[src/rtl/pc_lut_prog_if.sv]
// Bus bundle for the programmable PC target table: read port, direct
// write port, invalidate, and the streaming program loader.
//
// Handshake: a loader beat transfers on every rising edge where both
// ld_valid and ld_ready are high. ld_valid may be raised without waiting
// for ld_ready, and ld_data must stay stable while ld_valid is high and
// ld_ready is low. ld_ready never depends combinationally on ld_valid.
// rd_en and wr_en are single-cycle requests with no backpressure.
interface pc_lut_prog_if #(
   parameter int IDX_W = 5,
   parameter int VAL_W = 16
);
   logic             rd_en;
   logic [IDX_W-1:0] index;
   logic [VAL_W-1:0] value;
   logic             hit;
   logic             rd_valid;
   logic             wr_en;
   logic [IDX_W-1:0] wr_idx;
   logic [VAL_W-1:0] wr_data;
   logic             wr_drop;
   logic             clear;
   logic             ld_start;
   logic [IDX_W-1:0] ld_base;
   logic [IDX_W:0]   ld_count;
   logic             ld_valid;
   logic [VAL_W-1:0] ld_data;
   logic             ld_ready;
   logic             ld_busy;
   logic             ld_done;
   logic [1:0]       dbg_state;

   modport master (
      output rd_en, index, wr_en, wr_idx, wr_data, clear,
             ld_start, ld_base, ld_count, ld_valid, ld_data,
      input  value, hit, rd_valid, wr_drop, ld_ready, ld_busy, ld_done,
             dbg_state
   );

   modport slave (
      input  rd_en, index, wr_en, wr_idx, wr_data, clear,
             ld_start, ld_base, ld_count, ld_valid, ld_data,
      output value, hit, rd_valid, wr_drop, ld_ready, ld_busy, ld_done,
             dbg_state
   );
endinterface

[src/rtl/pc_lut_prog.sv]
// Runtime-programmable branch/jump target table. Entries carry a valid bit
// so unprogrammed indices read back with hit=0. Entries are written either
// one at a time or by a streaming loader that walks from a base index with
// wraparound. Reads are registered with write-first bypass.
module pc_lut_prog #(
   parameter int IDX_W = 5,
   parameter int VAL_W = 16
) (
   input  logic         Clk,
   input  logic         Reset_n,
   pc_lut_prog_if.slave bus
);
   localparam int DEPTH = 1 << IDX_W;
   localparam logic [IDX_W:0] DEPTH_CNT = (IDX_W+1)'(DEPTH);
   localparam logic [IDX_W:0] ONE_CNT   = (IDX_W+1)'(1);

   typedef enum logic [1:0] {
      S_IDLE = 2'd0,
      S_LOAD = 2'd1,
      S_DONE = 2'd2
   } state_t;

   state_t           state_q, state_d;
   logic [IDX_W-1:0] ptr_q, ptr_d;
   logic [IDX_W:0]   rem_q, rem_d;
   logic [VAL_W-1:0] mem_q [DEPTH];
   logic [VAL_W-1:0] mem_d [DEPTH];
   logic [DEPTH-1:0] vld_q, vld_d;
   logic [VAL_W-1:0] value_q, value_d;
   logic             hit_q, hit_d;
   logic             rd_valid_q, rd_valid_d;
   logic             ld_ready_q, ld_ready_d;
   logic             ld_busy_q, ld_busy_d;
   logic             ld_done_q, ld_done_d;

   logic             dir_we, ld_we, we;
   logic [IDX_W-1:0] w_idx;
   logic [VAL_W-1:0] w_data;
   logic [IDX_W:0]   cnt_clamped;

   // Select the single write that can commit this cycle (direct writes only
   // happen in IDLE, loader beats only in LOAD, so they never collide).
   always_comb begin
      dir_we      = bus.wr_en && !ld_busy_q;
      ld_we       = ld_ready_q && bus.ld_valid;
      we          = dir_we || ld_we;
      w_idx       = dir_we ? bus.wr_idx : ptr_q;
      w_data      = dir_we ? bus.wr_data : bus.ld_data;
      cnt_clamped = (bus.ld_count > DEPTH_CNT) ? DEPTH_CNT : bus.ld_count;
   end

   // Next table contents: clear drops all valid bits, a same-cycle write wins.
   always_comb begin
      mem_d = mem_q;
      vld_d = bus.clear ? '0 : vld_q;
      if (we) begin
         mem_d[w_idx] = w_data;
         vld_d[w_idx] = 1'b1;
      end
   end

   // Read response; a write landing on the read index is forwarded.
   always_comb begin
      rd_valid_d = bus.rd_en;
      value_d    = value_q;
      hit_d      = hit_q;
      if (bus.rd_en) begin
         if (we && (w_idx == bus.index)) begin
            value_d = w_data;
            hit_d   = 1'b1;
         end else if (vld_q[bus.index]) begin
            value_d = mem_q[bus.index];
            hit_d   = 1'b1;
         end else begin
            value_d = '0;
            hit_d   = 1'b0;
         end
      end
   end

   // Loader sequencing and its registered status outputs.
   always_comb begin
      state_d = state_q;
      ptr_d   = ptr_q;
      rem_d   = rem_q;
      case (state_q)
         S_IDLE: begin
            if (bus.ld_start) begin
               ptr_d   = bus.ld_base;
               rem_d   = cnt_clamped;
               state_d = (cnt_clamped == '0) ? S_DONE : S_LOAD;
            end
         end
         S_LOAD: begin
            if (ld_we) begin
               ptr_d = ptr_q + 1'b1;
               rem_d = rem_q - ONE_CNT;
               if (rem_q == ONE_CNT) state_d = S_DONE;
            end
         end
         S_DONE:  state_d = S_IDLE;
         default: state_d = S_IDLE;
      endcase
      ld_ready_d = (state_d == S_LOAD);
      ld_busy_d  = (state_d != S_IDLE);
      ld_done_d  = (state_d == S_DONE);
   end

   // All state; an asynchronous reset wipes the table and aborts any load.
   always_ff @(posedge Clk or negedge Reset_n) begin
      if (!Reset_n) begin
         state_q    <= S_IDLE;
         ptr_q      <= '0;
         rem_q      <= '0;
         mem_q      <= '{default: '0};
         vld_q      <= '0;
         value_q    <= '0;
         hit_q      <= 1'b0;
         rd_valid_q <= 1'b0;
         ld_ready_q <= 1'b0;
         ld_busy_q  <= 1'b0;
         ld_done_q  <= 1'b0;
      end else begin
         state_q    <= state_d;
         ptr_q      <= ptr_d;
         rem_q      <= rem_d;
         mem_q      <= mem_d;
         vld_q      <= vld_d;
         value_q    <= value_d;
         hit_q      <= hit_d;
         rd_valid_q <= rd_valid_d;
         ld_ready_q <= ld_ready_d;
         ld_busy_q  <= ld_busy_d;
         ld_done_q  <= ld_done_d;
      end
   end

   assign bus.value     = value_q;
   assign bus.hit       = hit_q;
   assign bus.rd_valid  = rd_valid_q;
   assign bus.wr_drop   = bus.wr_en && ld_busy_q;
   assign bus.ld_ready  = ld_ready_q;
   assign bus.ld_busy   = ld_busy_q;
   assign bus.ld_done   = ld_done_q;
   assign bus.dbg_state = state_q;
endmodule

[src/flat_wrapper.sv]
// flat-port wrapper written by rule: the top's interface ports become plain ports
module pc_lut_prog_flat 
#(
   parameter int IDX_W = 5,
   parameter int VAL_W = 16
)
  (Clk, Reset_n, bus_rd_en, bus_index, bus_wr_en, bus_wr_idx, bus_wr_data, bus_clear, bus_ld_start, bus_ld_base, bus_ld_count, bus_ld_valid, bus_ld_data, bus_value, bus_hit, bus_rd_valid, bus_wr_drop, bus_ld_ready, bus_ld_busy, bus_ld_done, bus_dbg_state);
  pc_lut_prog_if #(.IDX_W(IDX_W), .VAL_W(VAL_W)) bus_i ();
  input  logic Clk;
  input  logic Reset_n;
  input wire logic [$bits(bus_i.rd_en)-1:0] bus_rd_en;
  input wire logic [$bits(bus_i.index)-1:0] bus_index;
  input wire logic [$bits(bus_i.wr_en)-1:0] bus_wr_en;
  input wire logic [$bits(bus_i.wr_idx)-1:0] bus_wr_idx;
  input wire logic [$bits(bus_i.wr_data)-1:0] bus_wr_data;
  input wire logic [$bits(bus_i.clear)-1:0] bus_clear;
  input wire logic [$bits(bus_i.ld_start)-1:0] bus_ld_start;
  input wire logic [$bits(bus_i.ld_base)-1:0] bus_ld_base;
  input wire logic [$bits(bus_i.ld_count)-1:0] bus_ld_count;
  input wire logic [$bits(bus_i.ld_valid)-1:0] bus_ld_valid;
  input wire logic [$bits(bus_i.ld_data)-1:0] bus_ld_data;
  output wire logic [$bits(bus_i.value)-1:0] bus_value;
  output wire logic [$bits(bus_i.hit)-1:0] bus_hit;
  output wire logic [$bits(bus_i.rd_valid)-1:0] bus_rd_valid;
  output wire logic [$bits(bus_i.wr_drop)-1:0] bus_wr_drop;
  output wire logic [$bits(bus_i.ld_ready)-1:0] bus_ld_ready;
  output wire logic [$bits(bus_i.ld_busy)-1:0] bus_ld_busy;
  output wire logic [$bits(bus_i.ld_done)-1:0] bus_ld_done;
  output wire logic [$bits(bus_i.dbg_state)-1:0] bus_dbg_state;
  assign bus_i.rd_en = bus_rd_en;
  assign bus_i.index = bus_index;
  assign bus_i.wr_en = bus_wr_en;
  assign bus_i.wr_idx = bus_wr_idx;
  assign bus_i.wr_data = bus_wr_data;
  assign bus_i.clear = bus_clear;
  assign bus_i.ld_start = bus_ld_start;
  assign bus_i.ld_base = bus_ld_base;
  assign bus_i.ld_count = bus_ld_count;
  assign bus_i.ld_valid = bus_ld_valid;
  assign bus_i.ld_data = bus_ld_data;
  assign bus_value = bus_i.value;
  assign bus_hit = bus_i.hit;
  assign bus_rd_valid = bus_i.rd_valid;
  assign bus_wr_drop = bus_i.wr_drop;
  assign bus_ld_ready = bus_i.ld_ready;
  assign bus_ld_busy = bus_i.ld_busy;
  assign bus_ld_done = bus_i.ld_done;
  assign bus_dbg_state = bus_i.dbg_state;
  pc_lut_prog #(.IDX_W(IDX_W), .VAL_W(VAL_W)) u_core (.Clk(Clk), .Reset_n(Reset_n), .bus(bus_i));
endmodule
[config.mk]
export PLATFORM = asap7
export DESIGN_NAME = pc_lut_prog_flat
export DESIGN_NICKNAME = d
export VERILOG_FILES = /design/src/rtl/pc_lut_prog_if.sv /design/src/rtl/pc_lut_prog.sv /design/src/flat_wrapper.sv
export SDC_FILE = /design/constraint.sdc
export NUM_CORES = 1
export LEC_CHECK = 0
export BUFFER_PORTS_ARGS = -buffer_cell BUFx2_ASAP7_75t_R
export CAP_MARGIN = 20
export CORE_ASPECT_RATIO = 0.75
export CORE_MARGIN = 1.5
export CORE_UTILIZATION = 50
export CORNER = TC
export CTS_CLUSTER_SIZE = 14
export DETAILED_ROUTE_END_ITERATION = 8
export GPL_TIMING_DRIVEN = 0
export MAX_ROUTING_LAYER = M5
export PLACE_DENSITY_LB_ADDON = 0.12
export SKIP_LAST_GASP = 1
export SLEW_MARGIN = 20
export SYNTH_ARGS = -nofsm -noshare
export SYNTH_HDL_FRONTEND = slang
export SYNTH_SLANG_ARGS = --single-unit
export TNS_END_PERCENT = 5
[constraint.sdc]
# times in ps, capacitances in fF
create_clock -name Clk -period 555 [get_ports Clk]
set_input_delay 83.25 -clock Clk [delete_from_list [all_inputs] [get_ports Clk]]
set_output_delay 83.25 -clock Clk [all_outputs]
set_load 2 [all_outputs]
==> results of run 1 <==
==> kinds of logic (layout without fill, tap and decap cells) <==
group                     after synthesis  count (layout)
AOI/OAI and AO/OA                    1097            1097
xor gates and xnor gates                1               1
buffers and inverters                 486             625
DFF                                   576             576
other                                   1             576
and+or+nand+nor                       905             905
==> per-layer routing <==
layer | vias up | wire length [um]
M1 | 11200 | -
M2 | 20100 | 5200
M3 | 3988 | 6090
M4 | 342 | 3380
M5 | 0 | 408
M6 | 0 | 0
M7 | - | 0
==> how the worst max path moves through the flow <==
stage                     slack, ps             endpoint  cells past startpoint                from
after floorplan                 175    u_core.mem_q[178]                     10           bus_wr_en
after global placement         -664    u_core.mem_q[199]                      1             Reset_n
after detailed placement        109  u_core.bus.value[6]                      9        bus_index[2]
after CTS                       128    u_core.mem_q[413]                      9  u_core.bus.ld_busy
after global routing            115    u_core.mem_q[410]                     10  u_core.bus.ld_busy
final                           122    u_core.mem_q[413]                      9  u_core.bus.ld_busy
==> sequential cells by signal, summed over array words and instances (netlist names), 5 cells and up <==
| signal | cells |
|---|---|
| u_core.bus.value | 16 |
| u_core.mem_q | 512 |
| u_core.ptr_q | 5 |
| u_core.rem_q | 6 |
| u_core.vld_q | 32 |
==> layout by cell type (no fill, tap or decap), drive strengths merged, types with 19 or more instances in the layout <==
cell type,count
OR3,79
OA21,538
BUF,438
AO22,19
AND3,33
AND2,138
TIEHI,576
AO21,240
DFFASRHQN,576
OAI21,36
NAND2,617
AOI221,60
AO221,21
INV,186
OA211,152
==> worst max-delay path: cells and delay by family (launching register included) <==
family                 cells  cell delay (ps)
DFF                        1               60
AOI/OAI and AO/OA          2               73
buffers and inverters      4              168
and+or+nand+nor            3               98
==> power by group <==
group,switching (W),internal (W),leakage [nW]
combinational,0.00108,0.00115,231
clock,0.000463,0.000573,24.0
sequential,0.000358,0.00194,108
==> cell type report <==
class / instances / area [um^2] / share of cell area
Inverter: 186 / 8.15 / 0.0161
Sequential cell: 576 / 218 / 0.432
Timing Repair Buffer: 89 / 9.14 / 0.0181
Clock buffer: 49 / 15.0 / 0.0296
Multi-Input combinational cell: 2003 / 200 / 0.395
Clock inverter: 1 / 0.350 / 0.000692
Tie cell: 576 / 25.2 / 0.0498
Tap cell: 238 / 6.94 / 0.0137
Buffer: 300 / 22.6 / 0.0447
==> what timing repair did <==
action,CTS,global route
hold endpoints to repair,46,0
setup buffers,0,0
hold buffers,4,0
==> per-stage QoR <==
| step | std cells | setup WS (ps) | utilization |
|---|---|---|---|
| floorplan | 3641 | 175 | - |
| global placement | 3957 | -664 | 0.549 |
| detailed placement | 3964 | 109 | 0.553 |
| CTS | 4018 | 128 | 0.571 |
| global route | 4018 | 115 | 0.571 |
| finish | 4018 | 122 | 0.571 |
==> flow_summary_export.csv, run 1 <==
group,metric,value,unit
outcome,status,"finished clean",
worst_hold_path,holdPathEnd,"u_core.bus.rd_valid",
clock_network,ctsResizeCount,0,
timing,finalSetupViolCount,0,
synth,synth-xor-area-share,0.000357,
routing,ant_nets,0,
synth,syn_area,449,um^2
setup_path,cp-start-kind,"register",
flow_run,drv_cap,0,
timing,rsz0062_at_grt,"false",
setup_path,cp_data_arrival_time,512,ps
clock_network,cts_tree,"done",
timing,max-slew-margin-rel,0.309,
clock_network,cts.path.max_buffers,3,
grt,grt_usage,0.212,
clock_network,cts_made_buffers,47,
synth,synth.cells.most_frequent,"NAND2x1 (617), DFFASRHQNx1 (576), OA21x2 (538), BUFx2 (285), AO21x1 (240)",
setup_path,cp_slowest_cell,"DFFASRHQNx1",
timing,fin_crit,433,ps
clock_network,cts_sinks,576,
finish,design_area,506,um^2
synth,synth_ff_type,"DFFASRHQNx1",
finish,fin_nets,3839,
grt,grt_busiest_layer,"M2",
setup_path,cp_slowest_stage_delay,60,ps
finish,area_delta_synth_final,12.6,%
setup_path,reg2reg_slack,122,ps
clock_network,htree_num_levels,2,
synth,ys_top_cells_by_area,"DFFASRHQNx1 (49%), OA21x2 (12%), NAND2x1 (12%)",
floorplan,die_h,29.0,um
setup_path,timing.rr.end,"u_core.mem_q[413]",
setup_path,required,633,ps
placement,place_area,490,um^2
power,p_leak,363,nW
routing,via_count,35600,
synth,yosysTopAreaCellShare,0.486,
synth,syn-mean-instance-area,0.147,um^2
floorplan,start_util,0.507,
routing,viasPerCell,8.87,
timing,worst_pin_slew,221,ps
synth,ys_ff_latch,576,
timing,skew,12.2,ps
synth,synth_most_common_cell,"NAND2x1",
floorplan,fp.dieW,37.6,um
routing,route.detailed.drc,0,
timing,final-hold-violation-count,0,
routing,postRouteWirelength,15100,um
grt,m2_usage,0.425,
power,finalPower,0.00557,W
synth,ys_types,35,
grt,grt-ovfl-total,0,
floorplan,io_pins,84,
placement,dp_hpwl,10800,um
synth,synth_comb_area_leader,"compound AO/OA/AOI/OAI gates",
grt,grt_pass1_vias,28600,
synth,synth_adder_area_share,0,
grt,m4_usage,0.0898,
grt,grt_max_degree,88,
power,powerDensity,11000,nW/um^2
synth,syn_inst,3066,
finish,antenna_cells,0,
setup_path,r2r_start,"u_core.bus.ld_busy",
worst_hold_path,hp-start,"bus_rd_en",
setup_path,reg2reg_depth,9,
routing,dr.pass1.iters,4,
power,vdd_drop_max,3700,uV
synth,seq_area_frac_synth,0.486,
routing,routedWlPerCell,3.75,um
clock_network,clkTransAtPathRegs,13,ps
setup_path,critPathKind,"reg -> reg",
clock_network,root_buffer,"BUFx8",
clock_network,clock_latency,107,ps
timing,whs,6.12,ps
finish,drive_gt1_frac,0.341,
grt,gr-usage-m3,0.272,
synth,synth_async_sr_flop_share,1.00,
setup_path,crit_fanout,10,
worst_hold_path,min_path_type,"in -> reg",
synth,ys_warn_count,1,
floorplan,rows,95,
placement,gp_congestion,0.775,
floorplan,die_area,1090,um^2
timing,min_period_over_period,0.781,
timing,drv_slew,0,
grt,grt_pass1_wl,20700,um
worst_hold_path,hold_path_depth,2,
routing,drt_iter0_drc,1122,
timing,fin_setup_tns,0,ps
setup_path,cp_cell_sequence,"BUFx6f -> NAND2x1 -> BUFx3 -> NOR2x1 -> OA21x2 -> BUFx2 -> NAND2x1 -> BUFx2 -> OA21x2",
synth,synth_simple_gate_area_frac,0.177,
finish,fill_cells,4859,
placement,port_buffers,78,
floorplan,core,886,um^2
synth,synth_compound_area_frac,0.268,
timing,max_freq,2.31,GHz
synth,synth_top_cell_by_area,"DFFASRHQNx1",
setup_path,critPathCaptureType,"register",
(Power assumes the default switching activity.)
==> run 2, diff against run 1 <==
==> constraint.sdc (replaced) <==
# times in ps, capacitances in fF
create_clock -name Clk -period 415 [get_ports Clk]
set_input_delay 62.25 -clock Clk [delete_from_list [all_inputs] [get_ports Clk]]
set_output_delay 62.25 -clock Clk [all_outputs]
set_load 2 [all_outputs]
==> run 2 against run 1 <==
  * The flow now finishes with violations (negative setup slack)
  * Sequential power up 34%
  * Power is 34% higher
  * Routed wire length about the same
  * Global-route usage about the same
==> flow_summary_export.csv, run 2 (synthesized netlist as in run 1, its figures left out) <==
group,metric,value,unit
clock_network,htree_num_levels,2,
worst_hold_path,hold_path_depth,3,
clock_network,cts_tree,"done",
routing,viasPerCell,8.81,
setup_path,crit_start,"u_core.bus.dbg_state[0]",
grt,grt_max_degree,88,
clock_network,root_buffer,"BUFx8",
finish,regMostFlops,"u_core.mem_q",
grt,grt_usage,0.213,
finish,mostFrequentLayoutCell,"NAND2x1",
clock_network,cts_made_buffers,47,
timing,min_period_over_period,1.01,
flow_run,drv_cap,0,
routing,route.detailed.drc,0,
finish,fin_nets,3852,
finish,largest_reg_flops,512,
setup_path,crit_path_end,"u_core.mem_q[172]",
routing,routedWlPerCell,3.74,um
power,p_leak,365,nW
clock_network,clock_latency,106,ps
setup_path,timing.rr.end,"u_core.mem_q[172]",
setup_path,critPathKind,"reg -> reg",
floorplan,io_pins,84,
setup_path,reg2reg_depth,9,
timing,fin_crit,420,ps
placement,port_buffers,78,
floorplan,rows,95,
grt,grt_pass1_wl,20800,um
timing,drv_slew,0,
floorplan,fp.dieW,37.6,um
clock_network,cts.path.max_buffers,3,
power,vdd_drop_max,4950,uV
finish,drive_gt1_frac,0.344,
setup_path,required,495,ps
routing,via_count,35500,
placement,dp_hpwl,10800,um
grt,grt-ovfl-total,0,
floorplan,die_h,29.0,um
timing,worst_pin_slew,207,ps
timing,setup_slack,-4.97,ps
timing,max-slew-margin-rel,0.353,
timing,skew,11.6,ps
setup_path,cp-start-kind,"register",
outcome,status,"finished, violations left",
setup_path,cp_data_arrival_time,500,ps
finish,antenna_cells,0,
timing,final-hold-violation-count,0,
setup_path,critPathCaptureType,"register",
placement,pre_cts_slack,-10.4,ps
floorplan,die_area,1090,um^2
finish,layout_common_cells,"NAND2x1 (614), DFFASRHQNx1 (576), TIEHIx1 (576), OA21x2 (538), BUFx2 (371)",
routing,dr.pass1.iters,4,
clock_network,clkTransAtPathRegs,13,ps
timing,rsz0062_at_grt,"true",
setup_path,r2r_start,"u_core.bus.dbg_state[0]",
routing,postRouteWirelength,15100,um
clock_network,cts_sinks,576,
setup_path,crit_fanout,10,
placement,gp_congestion,0.775,
power,powerDensity,14700,nW/um^2
routing,ant_nets,0,
worst_hold_path,min_path_type,"in -> reg",
floorplan,start_util,0.507,
setup_path,reg2reg_slack,-5,ps
routing,drt_iter0_drc,1198,
finish,area_delta_synth_final,12.9,%
timing,max_freq,2.38,GHz
timing,finalSetupViolCount,5,
power,finalPower,0.00745,W
floorplan,core,886,um^2
grt,grt_pass1_vias,28700,
finish,fill_cells,4855,
outcome,violations,"negative setup slack",
==> run 2: cell count changes in the layout (fill, tap and decap cells not counted) <==
cell,change
BUFx3,+8
BUFx2,+5
NAND2x1,-3
NAND2x2,+3
==> run 2: per-stage QoR <==
| step | utilization | hold slack (ps) | cell area (um^2) | TNS [ps] | std cells |
|---|---|---|---|---|---|
| 2_1_floorplan | - | 41.1 | 474 | 0 | 3641 |
| 3_3_place_gp | 0.549 | 56.9 | 487 | -408838 | 3957 |
| 3_5_place_dp | 0.553 | 57.2 | 490 | -54.5 | 3964 |
| 4_1_cts | 0.572 | 0.260 | 507 | -198 | 4031 |
| 5_1_grt | 0.572 | 2.03 | 507 | -182 | 4031 |
| 6_report | 0.572 | 5.56 | 507 | -12.1 | 4031 |
==> run 2: worst min-delay path by stage <==
stage	slack (ps)	end	from
3_5_place_dp	57	u_core.vld_q[9]	u_core.vld_q[9]
2_1_floorplan	41	u_core.bus.dbg_state[0]	Reset_n
6_report	6	u_core.bus.rd_valid	bus_rd_en
5_1_grt	2	u_core.bus.rd_valid	bus_rd_en
3_3_place_gp	57	u_core.vld_q[9]	u_core.vld_q[9]
4_1_cts	0.3	u_core.bus.rd_valid	bus_rd_en
==> run 2: metal layers <==
metal  GRT usage  routed length (um)  share of wire  up-vias
M7             -                   0              0        -
M6             -                   0              0        0
M5        0.0266                 398          0.026        0
M4        0.0893                3270           0.22      295
M3         0.274                6130           0.41     3921
M2         0.425                5300           0.35    20100
M1             -                   -              -    11200
==> run 2: power breakdown <==
group / internal (W) / switching (W)
clock: 0.000766 / 0.000619
combinational: 0.00155 / 0.00144
sequential: 0.00260 / 0.000478
==> run 2: critical path: stages, from the launching register on <==
cell	delay [ps]
DFFASRHQNx1	67
INVx1	45
AND4x1	47
OA211x2	30
BUFx2	36
BUFx3	45
NAND2x1	29
BUFx2	45
NAND2x1	19
OA21x2	23
==> run 2: cell type report <==
type	instances	area, um^2	share of cell area
tie	576	25.2	0.0497
clock buffer	49	15.0	0.0296
buffer	300	22.7	0.0448
inverter	186	8.15	0.0161
clock inverter	1	0.350	0.000690
multi-input combinational	2003	200	0.395
tap	238	6.94	0.0137
timing repair buffer	102	10.1	0.0199
sequential	576	218	0.431
==> run 2: timing repair <==
item	4_1_cts	5_1_grt
endpoints found under the hold margin	56	0
setup buffers	0	0
hold buffers	17	0
endpoints found under the setup margin	71	209
resized for setup	2	9
==> run 3, diff against run 2 <==
--- a/config.mk
+++ b/config.mk
@@ -5,8 +5,8 @@
 export SDC_FILE = /design/constraint.sdc
 export NUM_CORES = 1
 export LEC_CHECK = 0
-export BUFFER_PORTS_ARGS = -buffer_cell BUFx2_ASAP7_75t_R
-export CAP_MARGIN = 20
+export ABC_AREA = 1
+export BUFFER_PORTS_ARGS = -buffer_cell BUFx4_ASAP7_75t_R
 export CORE_ASPECT_RATIO = 0.75
 export CORE_MARGIN = 1.5
 export CORE_UTILIZATION = 50
==> run 3 against run 2 <==
  * Combinational power decreased by 4%
  * Count of clock-buffer cells in the layout is the same
  * First-iteration DRC count is 6.3% lower
  * Largest cell class unchanged
  * The flow still finishes with violations (negative setup slack)
  * Highest routed layer unchanged
  * Critical endpoint is now u_core.mem_q[214]
  * Largest power group unchanged
==> flow_summary_export.csv, run 3 <==
group,metric,value,unit
routing,routedWlPerCell,3.82,um
power,p_leak,341,nW
finish,design_area,525,um^2
finish,regMostFlops,"u_core.mem_q",
synth,syn_inst,3312,
routing,postRouteWirelength,16400,um
timing,skew,11.2,ps
timing,max-slew-margin-rel,0.0388,
synth,ys_top_cells_by_area,"DFFASRHQNx1 (47%), AO21x1 (14%), NOR2x1 (11%)",
clock_network,root_buffer,"BUFx8",
setup_path,timing.rr.end,"u_core.mem_q[214]",
finish,mostFrequentLayoutCell,"AO21x1",
setup_path,critPathCaptureType,"register",
setup_path,critPathKind,"reg -> reg",
finish,area_delta_synth_final,13.0,%
finish,drive_gt1_frac,0.161,
routing,dr.pass1.iters,4,
timing,fin_setup_tns,-105,ps
floorplan,io_pins,84,
placement,dp_hpwl,11800,um
synth,synth_top_cell_by_area,"DFFASRHQNx1",
floorplan,start_util,0.505,
timing,rsz0062_at_grt,"true",
clock_network,cts.path.max_buffers,3,
power,vdd_drop_max,5020,uV
floorplan,fp.dieW,38.2,um
worst_hold_path,min_path_type,"in -> reg",
clock_network,cts_made_buffers,47,
synth,synth.cells.most_frequent,"AO21x1 (734), NOR2x1 (579), DFFASRHQNx1 (576), INVx1 (228), BUFx2 (210)",
synth,syn_area,465,um^2
synth,synth_ff_type,"DFFASRHQNx1",
timing,worst_pin_slew,308,ps
finish,largest_reg_flops,512,
power,net-switching-power,0.00272,W
grt,grt_pass1_wl,22100,um
clock_network,clkTransAtPathRegs,13,ps
outcome,status,"finished, violations left",
power,power.internal,0.00480,W
clock_network,clock_latency,107,ps
timing,final-hold-violation-count,0,
clock_network,cts_sinks,576,
timing,drv_slew,0,
routing,ant_nets,0,
placement,gp_congestion,0.777,
clock_network,cts_tree,"done",
timing,min_period_over_period,1.03,
floorplan,core,921,um^2
placement,place_area,508,um^2
power,powerDensity,14300,nW/um^2
power,clkPwrFrac,0.186,
flow_run,drv_cap,0,
power,sw_frac_of_total,0.362,
setup_path,crit_fanout,10,
routing,route.detailed.drc,0,
synth,ys_ff_latch,576,
synth,yosysTopAreaCellShare,0.470,
setup_path,cp_data_arrival_time,517,ps
synth,synth_async_sr_flop_share,1.00,
routing,drt_iter0_drc,1123,
finish,antenna_cells,0,
routing,via_count,37000,
setup_path,cp-start-kind,"register",
synth,synth_most_common_cell,"AO21x1",
finish,layout_common_cells,"AO21x1 (734), NOR2x1 (579), DFFASRHQNx1 (576), TIEHIx1 (576), INVx1 (226)",
grt,grt-ovfl-total,0,
power,combPwrFrac,0.381,
setup_path,reg2reg_depth,10,
placement,port_buffers,80,
synth,seq_area_frac_synth,0.470,
grt,grt_usage,0.221,
setup_path,r2r_start,"u_core.bus.ld_busy",
setup_path,reg2reg_slack,-10,ps
synth,ys_warn_count,1,
outcome,violations,"negative setup slack",
grt,grt_pass1_vias,29400,
timing,max_freq,2.35,GHz
floorplan,die_area,1120,um^2
setup_path,crit_start,"u_core.bus.ld_busy",
clock_network,htree_num_levels,2,
power,p_seq_frac,0.434,
timing,fin_crit,425,ps
finish,instances_no_fill,4286,
synth,syn-mean-instance-area,0.140,um^2
timing,finalSetupViolCount,20,
setup_path,required,506,ps
power,finalPower,0.00752,W
grt,grt_max_degree,104,
routing,viasPerCell,8.62,
floorplan,die_h,29.4,um
placement,placed_cells,4216,
synth,ys_types,35,
finish,fin_nets,4102,
setup_path,crit_path_end,"u_core.mem_q[214]",
floorplan,rows,97,
timing,setup_slack,-10.4,ps
-- run 3: cell count changes after synthesis, moves of 151 or more --
cell | previous run | this run
NOR2x1 | 15 | 579
NAND2x1 | 617 | 116
AO21x1 | 240 | 734
OA21x2 | 538 | 44
AOI21x1 | 7 | 186
OA211x2 | 152 | 0
OAI21x1 | 36 | 187
-- run 3: repair_timing --
action	CTS	global route
pin swaps	0	1
setup buffers	2	3
gates resized for setup	0	9
endpoints found under the hold margin	102	2
endpoints found under the setup margin	64	248
hold buffers	12	2
cloned	0	0
-- run 3: final cells by class --
class                      count  area (um^2)
buffer                       287         22.8
clock buffer                  49         15.0
clock inverter                 1        0.350
fill                        5021          396
inverter                     233         10.3
multi-input combinational   2215          213
sequential                   576          218
tap                          243         7.09
tie                          576         25.2
timing repair buffer         106         12.9
-- run 3: critical path: stages (launching register included) --
cell and delay (ps):
DFFASRHQNx1 74, NAND2x2 33, BUFx3 26, AND2x2 24, NOR2x1 19, INVx1 29, AND3x1 52, AND2x2 47
INVx1 38, BUFx3 39, AO21x1 24
-- run 3: worst min path at each step --
stage	cells past startpoint	from	slack [ps]	end
after CTS	3	bus_rd_en	0.2	u_core.bus.rd_valid
after global placement	1	u_core.vld_q[9]	57	u_core.vld_q[9]
after detailed placement	1	u_core.vld_q[9]	57	u_core.vld_q[9]
after floorplan	0	Reset_n	41	u_core.bus.dbg_state[0]
after global routing	3	bus_ld_count[1]	2	u_core.rem_q[1]
final	3	bus_ld_count[1]	6	u_core.rem_q[1]
-- run 3: kinds of logic after synthesis --
family	share of synthesized area
compound gates	0.270
simple gates	0.188
buf+inv	0.0710
flops	0.470
xor+xnor	0.00104
other cells	0.0000942
-- run 3: power by group through the flow --
stage               logic (W)  clock network, W  registers, W
finish                0.00286           0.00140       0.00326
global placement      0.00275                 0       0.00330
detailed placement    0.00278                 0       0.00327
CTS                   0.00280           0.00138       0.00325
floorplan             0.00231                 0       0.00320
global route          0.00295           0.00144       0.00329
-- run 3: stage by stage --
step	util	hold WS [ps]	setup slack [ps]
floorplan	-	41.1	61.1
global placement	0.548	56.8	-270
detailed placement	0.551	57.3	-42.4
CTS	0.569	0.174	-8.99
global route	0.570	1.54	-10.4
finish	0.570	5.82	-10.4
-- run 3: layer usage --
metal	global-route usage	vias up	wire length, um
M7	-	-	0
M6	-	0	0
M5	0.0130	0	176
M4	0.0915	247	3550
M3	0.303	4302	7030
M2	0.431	20700	5600
M1	-	11800	-
